File: config.mk
export PLATFORM = ihp-sg13g2
export DESIGN_NAME = mct_timepulse_seq
export DESIGN_NICKNAME = d
export VERILOG_FILES = /design/src/rtl/mct_timepulse_seq.sv
export SDC_FILE = /design/constraint.sdc
export NUM_CORES = 1
export LEC_CHECK = 0
export BUFFER_PORTS_ARGS = -buffer_cell sg13g2_buf_2
export CAP_MARGIN = 20
export CORE_MARGIN = 30
export CORE_UTILIZATION = 46
export DETAILED_ROUTE_END_ITERATION = 12
export GPL_TIMING_DRIVEN = 0
export PLACE_DENSITY = 0.77
export SYNTH_ARGS = -nofsm -noshare
export SYNTH_HDL_FRONTEND = slang
export SYNTH_SLANG_ARGS = --single-unit
File: constraint.sdc
create_clock -name clk -period 2.5 [get_ports clk]
set_clock_uncertainty 0.15 [all_clocks]
set_input_delay 0.125 -clock clk [delete_from_list [all_inputs] [get_ports clk]]
set_output_delay 0.125 -clock clk [all_outputs]
set_load 0.005 [all_outputs]
File: src/rtl/mct_timepulse_seq.sv
// rtl/mct_timepulse_seq.sv - one-hot T01..T(NPULSE) time-pulse sequencer with run/monitor-stop/restart control
// Optional MCT_COUNTER_EN adds a 16-bit completed-MCT counter output.
module mct_timepulse_seq #(
    parameter int NPULSE = 12,
    parameter int DIV    = 2
) (
    input  logic              clk,
    input  logic              rst,
    input  logic              run,
    input  logic              mstp,
    input  logic              step_req,
    input  logic              restart,
    output logic [NPULSE-1:0] tp,
    output logic [3:0]        tp_idx,
    output logic              mct_end,
    output logic              stopped
`ifdef MCT_COUNTER_EN
    ,
    output logic [15:0]       mct_count
`endif
);

    typedef enum logic [1:0] {ST_STOP, ST_RUN, ST_STEP} state_t;

    localparam logic [3:0] DIV_LAST = 4'(DIV - 1);
    localparam logic [3:0] P_LAST   = 4'(NPULSE);

    state_t            state_q, state_d;
    logic [3:0]        div_q, div_d;
    logic [3:0]        pidx_q, pidx_d;
    logic [NPULSE-1:0] tp_q, tp_d;
    logic [3:0]        tp_idx_q, tp_idx_d;
    logic              mct_end_q, mct_end_d;
    logic              stopped_q, stopped_d;
    logic              go_run;

    assign go_run = run && !mstp;

    always_comb begin
        state_d = state_q;
        div_d   = div_q;
        pidx_d  = pidx_q;
        if (restart) begin
            div_d   = 4'd0;
            state_d = go_run ? ST_RUN : ST_STOP;
            pidx_d  = go_run ? 4'd1 : 4'd0;
        end else begin
            case (state_q)
                ST_STOP: begin
                    if (go_run) begin
                        state_d = ST_RUN;
                        div_d   = 4'd0;
                        pidx_d  = 4'd1;
                    end else if (mstp && step_req) begin
                        state_d = ST_STEP;
                        div_d   = 4'd0;
                        pidx_d  = 4'd1;
                    end
                end
                default: begin
                    if (div_q == DIV_LAST) begin
                        div_d = 4'd0;
                        // Run/mstp are only consulted here, so an MCT is never cut short.
                        if (pidx_q == P_LAST) begin
                            if (state_q == ST_RUN && go_run) begin
                                pidx_d = 4'd1;
                            end else begin
                                state_d = ST_STOP;
                                pidx_d  = 4'd0;
                            end
                        end else begin
                            pidx_d = pidx_q + 4'd1;
                        end
                    end else begin
                        div_d = div_q + 4'd1;
                    end
                end
            endcase
        end
    end

    // Outputs are decoded from the next state so they line up with it once registered.
    always_comb begin
        tp_d = '0;
        for (int i = 0; i < NPULSE; i++) begin
            tp_d[i] = (pidx_d == 4'(i + 1));
        end
        tp_idx_d  = pidx_d;
        stopped_d = (state_d == ST_STOP);
        mct_end_d = (state_d != ST_STOP) && (pidx_d == P_LAST) && (div_d == DIV_LAST);
    end

    always_ff @(posedge clk) begin
        if (rst) begin
            state_q   <= ST_STOP;
            div_q     <= 4'd0;
            pidx_q    <= 4'd0;
            tp_q      <= '0;
            tp_idx_q  <= 4'd0;
            mct_end_q <= 1'b0;
            stopped_q <= 1'b1;
        end else begin
            state_q   <= state_d;
            div_q     <= div_d;
            pidx_q    <= pidx_d;
            tp_q      <= tp_d;
            tp_idx_q  <= tp_idx_d;
            mct_end_q <= mct_end_d;
            stopped_q <= stopped_d;
        end
    end

    assign tp      = tp_q;
    assign tp_idx  = tp_idx_q;
    assign mct_end = mct_end_q;
    assign stopped = stopped_q;

`ifdef MCT_COUNTER_EN
    logic [15:0] mct_count_q, mct_count_d;

    always_comb begin
        mct_count_d = mct_count_q;
        if (mct_end_q) begin
            mct_count_d = mct_count_q + 16'd1;
        end
    end

    always_ff @(posedge clk) begin
        if (rst) begin
            mct_count_q <= 16'd0;
        end else begin
            mct_count_q <= mct_count_d;
        end
    end

    assign mct_count = mct_count_q;
`endif

endmodule

# Yosys cells after proc, flatten, opt, wreduce, memory -nomap -nowiden
# Index checks and enable logic that the tools add are counted.
[totals] regBits=24 in_bits=6 output_inout_bits=18 word_cells=54
[op_classes] addsub=2 eq_ne=16 muxes=21 n_reduce_logical=9
[op_table] operator="two-way mux 4 bit" count=11
[op_table] operator="equality test 4 bit (second input constant)" count=6
[op_table] operator="equality test 4 x 3 -> 1 bit (second input constant)" count=4
[op_table] operator="two-way mux 2 bit" count=7
[op_table] operator="equality test 4 x 1 -> 1 bit (second input constant)" count=3
[op_table] operator="adder 4 x 1 -> 4 bit (second input constant)" count=2
[op_table] operator="equality test 4 x 2 -> 1 bit (second input constant)" count=2
[op_table] operator="logical AND 1 bit" count=5
[op_table] operator="logical NOT 2 bit" count=2
[op_table] operator="two-way mux 1 bit" count=3
[op_table] operator="equality test 2 x 1 -> 1 bit (second input constant)" count=1
[op_table] operator="nonzero test 2 bit" count=1
[op_table] operator="logical NOT 1 bit" count=1

# Depth between registers and ports, before layout
# Gate-level depths: netlist (run 1).
[depth] ltp_word=11 mapped_depth=6 mapped_depth_nobuf=5

# Worst setup path before layout (run 1)
# No wires, ideal clock.
[synth_path] path_type="flip-flop to flip-flop" startpoint="register div_q[2]" endpoint="register mct_end_q (netlist: mct_end)" setup_time_ps=136 arrival_ps=972 t_required_ps=2214 path_slack_ps=1243 path_stages_with_launch=7 path_buffers=1 synth_period_minus_slack_ps=1257 cell_sequence="dfrbpq_1 > or2_1 > buf_4 > nor4_1 > or4_1 > or4_1 > nor4_2"
[synth_via] elab_chain_cells=7 word_cells_on_any_way=18 cone_classes="add/sub: 1; eq/ne: 3; mux: 11; reduce/logical: 3"
[synth_rtl] element="start: declaration" line="29" source="logic [3:0] div_q, div_d;"
[synth_rtl] element="start signal: assignment" line="104" source="div_q <= div_d;"
[synth_rtl] element="parallel branches: the longest is 6 deep, another holds adder 4 x 1 -> 4 bit"
[synth_rtl] element="logical AND 1 bit (*)" line="90" source="mct_end_d = (state_d != ST_STOP) && (pidx_d == P_LAST) && (div_d == DIV_LAST);"
[synth_rtl] element="end signal: assignment" line="108" source="mct_end_q <= mct_end_d;"
[synth_rtl] element="end: declaration" line="33" source="logic mct_end_q, mct_end_d;"
# Every way passes the cells marked *.
# A chain may end at the register's enable or synchronous reset.

# Worst setup path in the final report (run 1)
[layout_path] startpoint="register state_q[0]" endpoint="register tp_q[8] (netlist: tp[8])"
[layout_via] elab_chain_cells=8 word_cells_on_any_way=9 cone_classes="eq/ne: 2; mux: 5; reduce/logical: 2"
[layout_rtl] element="start: declaration" line="28" source="state_t state_q, state_d;"
[layout_rtl] element="start signal: assignment" line="103" source="state_q <= state_d;"
[layout_rtl] element="equality test 2 x 1 -> 1 bit" line="65" source="if (state_q == ST_RUN && go_run) begin"
[layout_rtl] element="logical AND 1 bit" line="65"
[layout_rtl] element="two-way mux 1 bit" line="65"
[layout_rtl] element="two-way mux 4 bit" line="64" source="if (pidx_q == P_LAST) begin"
[layout_rtl] element="two-way mux 4 bit" line="61" source="if (div_q == DIV_LAST) begin"
[layout_rtl] element="two-way mux 4 bit (*)" line="48" source="case (state_q)"
[layout_rtl] element="two-way mux 4 bit (*)" line="43" source="if (restart) begin"
[layout_rtl] element="equality test 4 bit (*)" line="86" source="tp_d[i] = (pidx_d == 4'(i + 1));"
[layout_rtl] element="end signal: assignment" line="106" source="tp_q <= tp_d;"
[layout_rtl] element="end: declaration" line="31" source="logic [NPULSE-1:0] tp_q, tp_d;"
# Mark *: on every way between the ends. The rest lies on a longest branch, timed or not.

==> run_results.csv, run 1 <==
group,metric,value,unit
clock_network,cts_setup_buffers,0,
run,maxCapViolCount,0,
detailed_routing,drc,0,
timing,tns,0,ns
clock_network,clk_pin_slew,0.04,ns
cells_and_area,diodes,0,
synthesis,yosys.area.top_type_share,0.509,
clock_network,insertion_delay,0.20,ns
global_route,overflow,0,
detailed_routing,dr_wl_metal3,1960,um
placement,numPortBuffers,23,
detailed_routing,metal4WireLength,195,um
power,ir_worst_vdd,1.58,mV
cells_and_area,area_delta_synth_final,21.0,%
synthesis,postSynthAreaPerCell,16.3,um2
global_route,grt_pass1_wl,7010,um
synthesis,ys_seq_elements,24,
placement,place_inst,191,
synthesis,yosys-top-cells-area,"dfrbpq_1, nor3_1, o21ai_1",
detailed_routing,drt_wl_total,4440,um
floorplanning,core-area,0.00480,mm2
timing,min_period_over_period,0.585,
detailed_routing,vias_per_cell,6.08,
placement,dpl.hpwl,3530,um
timing,relSlewSlack,0.896,
global_route,grt.total_usage,0.0361,
detailed_routing,via_count,1197,
worst_setup_path,critical_path.endpoint_type,"register",
timing,setup_viol,0,
clock_network,cts_sinks,24,
clock_network,htree_levels,2,
placement,gp_congestion,0.503,
clock_network,cts_tree,"built",
floorplanning,start_util,0.481,
timing,max_freq,684,MHz
cells_and_area,stdcell_count,197,
synthesis,yosys_warnings,1,
timing,worst_slew_pin_slew,0.261,ns
synthesis,synth_top_area_cell,"dfrbpq_1",
floorplanning,n_tap_cell,0,
detailed_routing,detail_route.wl_per_cell,22.5,um
floorplanning,dieArea,0.0171,mm2
synthesis,ys_seq_area_frac,0.509,
detailed_routing,drt_pass1_iterations,4,
cells_and_area,fin_nets,205,
timing,drv_fanout,0,
detailed_routing,drtAntennaViolNets,0,
timing,rsz0062_at_grt,"no",
cells_and_area,drive_gt1_frac,0.203,
floorplanning,die_w,131,um
global_route,grt_max_degree,9,
worst_setup_path,cp.arrival,1.36,ns
detailed_routing,drt_iter0_markers,113,
min_path,hp-class,"in2reg",
synthesis,post_synth_inst_count,142,
detailed_routing,wl_metal2,2280,um
worst_setup_path,crit_type,"reg2reg",
floorplanning,die_h,131,um
floorplanning,rows,18,
clock_network,holdBufCountCts,1,
power,p_leak,136,nW
floorplanning,io_pins,24,
status,status,"completed",
worst_setup_path,cp_data_required_time,2.40,ns
timing,final-hold-violation-count,0,
power,power_density,260,mW/mm2
worst_setup_path,critPathMaxFanout,8,
worst_setup_path,start_kind,"register",
clock_network,cts_root_buf,"buf_4",
global_route,antenna_found_initial,0,
detailed_routing,top_layer_used,"Metal5",
clock_network,numCtsBuffers,5,
clock_network,post_cts_resized,0,
timing,post-route-min-period,1.46,ns
synthesis,synth_cell_types,30,
timing,drv_slew,0,
synthesis,synth_area,0.00231,mm2
global_route,grt_pass1_vias,1132,
clock_network,cts_buffer_depth,2,
## worst max-delay path, stage by stage, from the launching register on
cell,delay (ns)
dfrbpq_1,0.21
nor2_2,0.12
buf_2,0.11
buf_1,0.17
nor2_1,0.07
a221oi_1,0.20
a21oi_1,0.17
nor3_1,0.13
## cells in the mapped netlist (all sizes together)
cell	count
tiehi	1
and4	1
nand4	2
or3	1
nand2	3
nor3	19
a21oi	11
mux2	1
or4	2
buf	4
nor2	18
nor2b	4
nand3b	1
dfrbpq	24
a21o	1
nor4	7
or2	3
a221oi	4
o21ai	13
nand3	5
inv	8
and2	3
nand2b	6
## power by group
group,total [W],internal (W),switching (W)
combinational,0.0000505,0.0000178,0.0000327
clock,0.000153,0.0000737,0.0000791
sequential,0.000525,0.000523,0.00000202
## sequential cells by signal, summed over array words and instances (netlist names)
| register | flops |
|---|---|
| mct_end | 1 |
| tp | 12 |
| state_q | 2 |
| div_q | 4 |
| stopped | 1 |
| tp_idx | 4 |
## area by class of cell
cell class              instances  area, um2
plain buffers                   4       39.9
tie cells                      24        174
repair buffers                 27        247
fillers                       261       2000
multi-input cells             105       1050
flip-flops and latches         24       1180
inverters                       8       43.5
clock buffers                   5       72.6
## placed cells by master (no fill, tap or decap), types with 3 or more instances in the layout
master / Yosys / final
buf_2: 2 / 25
dfrbpq_1: 24 / 24
tiehi: 1 / 24
nor3_1: 17 / 17
nor2_1: 15 / 15
o21ai_1: 13 / 13
a21oi_1: 11 / 11
inv_1: 8 / 8
buf_4: 1 / 6
nand2b_1: 5 / 5
nand3_1: 5 / 5
nor4_1: 5 / 5
a221oi_1: 4 / 4
buf_1: 1 / 4
or2_1: 3 / 3
nor2_2: 3 / 3
nor2b_1: 3 / 3
and2_1: 3 / 3
nand2_1: 3 / 3
## worst paths after layout
path                            startpoint    endpoint  slack (ns)  depth (start not counted)
worst min register to register    div_q[0]    div_q[0]        0.20                          2
worst max register to register  state_q[0]       tp[8]        1.04                          7
worst max-delay path            state_q[0]       tp[8]        1.04                          7
worst min-delay path              step_req  state_q[1]        0.05                          4
## layer usage
layer,up-vias,GRT usage
Metal5,-,0
Metal3,47,0.0581
Metal2,531,0.0897
Metal4,2,0
Metal1,617,-
## through the flow
step                area [um2]  power (W)  hold WS [ns]  setup slack, ns   util
floorplan                 2480   0.000564        0.0369             1.24      -
global placement          2690   0.000578         0.137             1.15  0.560
detailed placement        2710   0.000580         0.140             1.09  0.564
CTS                       2800   0.000734        0.0427             1.07  0.583
global route              2800   0.000751        0.0589            0.948  0.583
finish                    2800   0.000729        0.0466             1.04  0.583
## logic make-up (layout without fill, tap and decap cells)
kind of cell	Yosys count	count (layout)	synth area share
DFF	24	24	0.509
and+or+nand+nor	75	75	0.319
muxes	1	1	0.00785
AOI/OAI and AO/OA	29	29	0.125
other	1	24	0.00314
buffers and inverters	12	44	0.0361
Power figures use the tool's default switching activity.
==> run 2: changes to the inputs <==
PLACE_DENSITY = 0.79   (was 0.77)
clock period = 1.2 ns   (was 2.5 ns; I/O delays follow)
==> run_results.csv, run 2 (synthesis gave the netlist of run 1 again) <==
group,metric,value,unit
min_path,hp-class,"in2reg",
clock_network,clk_pin_slew,0.04,ns
status,status,"finished with violations",
floorplanning,start_util,0.481,
power,p_total,0.00160,W
clock_network,cts_root_buf,"buf_4",
placement,gp_congestion,0.499,
global_route,grt_max_degree,9,
clock_network,insertion_delay,0.19,ns
floorplanning,io_pins,24,
power,power_density,465,mW/mm2
timing,relSlewSlack,0.900,
timing,post-route-min-period,1.37,ns
floorplanning,rows,18,
detailed_routing,drc,0,
global_route,top_usage_layer,"Metal2",
cells_and_area,area_delta_synth_final,48.7,%
placement,dpl.hpwl,3660,um
clock_network,htree_levels,2,
global_route,grt_pass1_vias,1334,
worst_setup_path,cp_data_required_time,1.12,ns
floorplanning,die_h,131,um
worst_setup_path,cp.arrival,1.29,ns
detailed_routing,vias_per_cell,5.95,
floorplanning,core-area,0.00480,mm2
cells_and_area,utilization,0.716,
worst_setup_path,worstRegToRegCells,7,
timing,fin_ws,-0.172,ns
clock_network,cts_buffer_depth,2,
clock_network,numCtsBuffers,5,
global_route,grt.total_usage,0.0459,
power,p_comb_frac,0.101,
floorplanning,die_w,131,um
worst_setup_path,worstPathCellList,"nor2b_2, nand3_1, buf_2, nor4_2, o21ai_1, buf_2, nor3_2",
worst_setup_path,critical_path.endpoint_type,"register",
worst_setup_path,r2r-end,"tp[9]",
power,power_switching,0.000259,W
floorplanning,dieArea,0.0171,mm2
cells_and_area,fin_nets,248,
worst_setup_path,start_kind,"register",
cells_and_area,largest_reg_flops,12,
detailed_routing,drtAntennaViolNets,0,
power,seqPwrFrac,0.688,
timing,setup_viol,17,
timing,min_period_over_period,1.14,
timing,max_freq,729,MHz
detailed_routing,drt_iter0_markers,120,
power,power_frac_clock,0.211,
worst_setup_path,crit_type,"reg2reg",
clock_network,cts_tree,"built",
cells_and_area,layout_common_cells,"buf_1, buf_2, tiehi",
global_route,grt_use_metal2,0.127,
min_path,min_to,"mct_end",
power,p_leak,110,nW
min_path,holdPathStages,4,
worst_setup_path,cpMostUsedCell,"buf_2",
worst_setup_path,critPathMaxFanout,5,
timing,final-hold-violation-count,0,
floorplanning,n_tap_cell,0,
global_route,grtUsagemetal3,0.0623,
detailed_routing,detail_route.wl_per_cell,24.4,um
timing,drv_fanout,0,
status,violations,"setup timing",
min_path,hp-start,"restart",
placement,numPortBuffers,23,
timing,rsz0062_at_grt,"yes",
power,switching_share,0.163,
global_route,antenna_found_initial,0,
worst_setup_path,r2r-start,"div_q[0]",
global_route,grt_pass1_wl,8910,um
global_route,overflow,0,
timing,worst_slew_pin_slew,0.251,ns
timing,tns,-2.25,ns
run,maxCapViolCount,0,
worst_setup_path,crit_slowest_cell,"dfrbpq_2",
worst_setup_path,cp_slowest_stage_delay,0.21,ns
global_route,use_metal4,0.00262,
power,ir_worst_vdd,3.21,mV
worst_setup_path,r2r_slack,-0.17,ns
detailed_routing,drt_pass1_iterations,4,
cells_and_area,mostFrequentLayoutCell,"buf_1",
cells_and_area,drive_gt1_frac,0.339,
cells_and_area,diodes,0,
clock_network,cts_sinks,24,
power,p_int,0.00134,W
timing,drv_slew,0,
detailed_routing,via_count,1440,
detailed_routing,drt_wl_total,5920,um
[run 2: cell count changes in the layout (fill, tap and decap cells not counted), sizes merged]
cell and delta:
buf +40, dlygate4sd3 +5
[run 2: how the worst max path moves through the flow]
stage                     endpoint  depth (start not counted)  startpoint
after floorplan            mct_end                          6  state_q[1]
after global placement       tp[6]                          5    div_q[0]
after detailed placement     tp[9]                          7  state_q[0]
after CTS                  mct_end                          7  state_q[0]
after global routing         tp[9]                          7    div_q[0]
final                        tp[9]                          7    div_q[0]
[run 2: critical path: cells and delay by family, from the launching register on]
kind | cells | cell delay (ns)
compound gates | 1 | 0.13
simple gates | 4 | 0.51
buf+inv | 2 | 0.25
flops | 1 | 0.21
[run 2: power groups by stage]
| stage | clock network, W | registers [W] | logic (W) |
|---|---|---|---|
| 3_5_place_dp | 0 | 0.00111 | 0.000105 |
| 4_1_cts | 0.000350 | 0.00110 | 0.000149 |
| 3_3_place_gp | 0 | 0.00111 | 0.0000977 |
| 6_report | 0.000337 | 0.00110 | 0.000162 |
| 5_1_grt | 0.000382 | 0.00110 | 0.000174 |
| 2_1_floorplan | 0 | 0.00111 | 0.0000690 |
[run 2: cell type report]
cell class	instances	area, um2
Fill cell	212	1360
Multi-Input combinational cell	105	1200
Sequential cell	24	1190
Timing Repair Buffer	70	673
Tie cell	24	174
Clock buffer	7	87.1
Buffer	4	63.5
Inverter	8	43.5
[run 2: stage by stage]
stage	area, um2	worst slack [ns]	instances	hold WS [ns]
final	3440	-0.172	242	0.0360
after floorplan	2510	0.00580	165	-0.0281
after CTS	3380	-0.0736	238	0.00649
after detailed placement	2740	-0.250	191	0.0811
after global routing	3440	-0.254	242	0.0268
after global placement	2720	-0.105	188	0.0748
[run 2: routing by layer]
layer | up-vias | routed length (um)
Metal1 | 706 | -
Metal5 | - | 0
Metal2 | 641 | 3160
Metal4 | 0 | 510
Metal3 | 93 | 2240
[run 2: repair_timing]
action	in CTS	in global routing
setup buffers	34	4
hold buffers	6	0
pin swaps	24	15
endpoints found under the hold margin	4	0
resized for setup	31	6
setup endpoints to repair	19	20
==> run 3: changes to the inputs <==
==> constraint.sdc (replaced) <==
create_clock -name clk -period 1.2 [get_ports clk]
set_clock_uncertainty 0.15 [all_clocks]
set_input_delay 0.36 -clock clk [delete_from_list [all_inputs] [get_ports clk]]
set_output_delay 0.36 -clock clk [all_outputs]
set_load 0.005 [all_outputs]
==> run_results.csv, run 3 (synthesis gave the netlist of run 1 again) <==
group,metric,value,unit
worst_setup_path,cp.arrival,1.25,ns
cells_and_area,fin_nets,246,
timing,worst_slew_pin_slew,0.279,ns
detailed_routing,drt_wl_total,5950,um
cells_and_area,layout_common_cells,"buf_1, buf_2, tiehi",
placement,dpl.hpwl,3640,um
global_route,use_metal4,0.00105,
clock_network,clk_pin_slew,0.04,ns
clock_network,cts_tree,"built",
global_route,grt.total_usage,0.0447,
run,maxCapViolCount,0,
detailed_routing,drt_pass1_iterations,4,
floorplanning,core-area,0.00480,mm2
floorplanning,die_h,131,um
power,switching_share,0.162,
worst_setup_path,crit_slowest_cell,"mux2_2",
power,power_frac_clock,0.198,
global_route,top_usage_layer,"Metal2",
global_route,grtUsagemetal3,0.0567,
status,violations,"setup timing",
global_route,antenna_found_initial,0,
global_route,grt_pass1_wl,8550,um
worst_setup_path,critical_path.endpoint_type,"register",
timing,post-route-min-period,1.34,ns
clock_network,cts_root_buf,"buf_4",
worst_setup_path,cp_slowest_stage_delay,0.21,ns
timing,relSlewSlack,0.889,
worst_setup_path,cp_data_required_time,1.11,ns
power,seqPwrFrac,0.697,
worst_setup_path,worstPathCellList,"buf_16, mux2_2, and2_2, nor4_2, o21ai_1, buf_2, nor3_2",
global_route,grt_pass1_vias,1317,
cells_and_area,largest_reg_flops,12,
detailed_routing,detail_route.wl_per_cell,25.0,um
global_route,grt_use_metal2,0.130,
detailed_routing,drt_iter0_markers,162,
cells_and_area,mostFrequentLayoutCell,"buf_1",
timing,setup_viol,17,
status,status,"finished with violations",
cells_and_area,stdcell_area,0.00339,mm2
detailed_routing,vias_per_cell,6.14,
clock_network,htree_levels,2,
floorplanning,n_tap_cell,0,
clock_network,cts_buffer_depth,2,
worst_setup_path,crit_type,"in2reg",
global_route,overflow,0,
global_route,grt_max_degree,9,
power,p_int,0.00132,W
power,p_leak,110,nW
placement,dpl_cell_area,0.00274,mm2
timing,drv_slew,0,
floorplanning,die_w,131,um
cells_and_area,diodes,0,
min_path,hp-class,"in2reg",
detailed_routing,drc,0,
power,power_switching,0.000256,W
cells_and_area,area_delta_synth_final,46.6,%
power,power_density,465,mW/mm2
timing,fin_ws,-0.141,ns
detailed_routing,via_count,1462,
placement,gp_congestion,0.504,
detailed_routing,drtAntennaViolNets,0,
floorplanning,rows,18,
worst_setup_path,start_kind,"input port",
power,p_comb_frac,0.104,
floorplanning,start_util,0.481,
cells_and_area,utilization,0.706,
cells_and_area,drive_gt1_frac,0.361,
clock_network,numCtsBuffers,5,
timing,drv_fanout,0,
timing,max_freq,746,MHz
floorplanning,io_pins,24,
timing,rsz0062_at_grt,"yes",
placement,numPortBuffers,23,
floorplanning,dieArea,0.0171,mm2
clock_network,cts_sinks,24,
clock_network,insertion_delay,0.19,ns
timing,min_period_over_period,1.12,
clock_network,holdBufCountCts,0,
timing,final-hold-violation-count,0,
worst_setup_path,critPathMaxFanout,5,
power,ir_worst_vdd,4.56,mV
[run 3: cell types whose count changed in the layout (fill, tap and decap cells not counted), moves of 2 or more]
cell and change:
dlygate4sd3_1 -6, nor2_2 +2, buf_4 +2, nor2_1 -2
[run 3: final cells by class]
| type | count | area, um2 |
|---|---|---|
| buffer | 3 | 45.4 |
| tie | 24 | 174 |
| inverter | 8 | 43.5 |
| fill | 218 | 1410 |
| timing repair buffer | 69 | 657 |
| sequential | 24 | 1190 |
| clock buffer | 5 | 72.6 |
| multi-input combinational | 105 | 1200 |
[run 3: path summary, 6_finish.rpt]
path                               start    endpoint  slack (ns)  cells after the start
worst max-delay path                mstp      tp[10]       -0.14                      7
worst min-delay path                 rst  state_q[0]        0.19                      2
worst max register to register  div_q[1]       tp[6]       -0.13                      7
worst min register to register  div_q[3]    div_q[3]        0.22                      3
[run 3: repair_timing]
action / 4_1_cts / 5_1_grt
resized for setup: 40 / 5
setup buffers: 33 / 12
setup endpoints to repair: 20 / 19
pin swaps: 25 / 25
[run 3: worst max-delay path: cells and delay by family]
| family | cells | cell delay, ns |
|---|---|---|
| compound gates | 1 | 0.13 |
| buf+inv | 2 | 0.17 |
| mux | 1 | 0.21 |
| simple gates | 3 | 0.39 |
[run 3: power by group through the flow]
stage          clock network, W  registers [W]  logic (W)
2_1_floorplan                 0        0.00111  0.0000671
3_5_place_dp                  0        0.00111   0.000105
6_report               0.000312        0.00110   0.000164
3_3_place_gp                  0        0.00111  0.0000960
5_1_grt                0.000356        0.00110   0.000176
4_1_cts                0.000321        0.00110   0.000143
[run 3: routing by layer]
layer / up-vias / wire length [um]
Metal5: - / 0
Metal4: 0 / 783
Metal3: 116 / 2160
Metal2: 645 / 3000
Metal1: 701 / -
[run 3: per-stage QoR]
step / setup TNS, ns / setup WS [ns] / power, W / hold WS [ns] / std cells
6_report: -1.49 / -0.141 / 0.00157 / 0.190 / 238
5_1_grt: -2.85 / -0.220 / 0.00163 / 0.187 / 238
4_1_cts: -0.571 / -0.0711 / 0.00156 / 0.181 / 227
3_5_place_dp: -4.83 / -0.337 / 0.00121 / 0.180 / 191
3_3_place_gp: -4.57 / -0.327 / 0.00121 / 0.174 / 188
2_1_floorplan: -1.29 / -0.118 / 0.00118 / 0.157 / 165
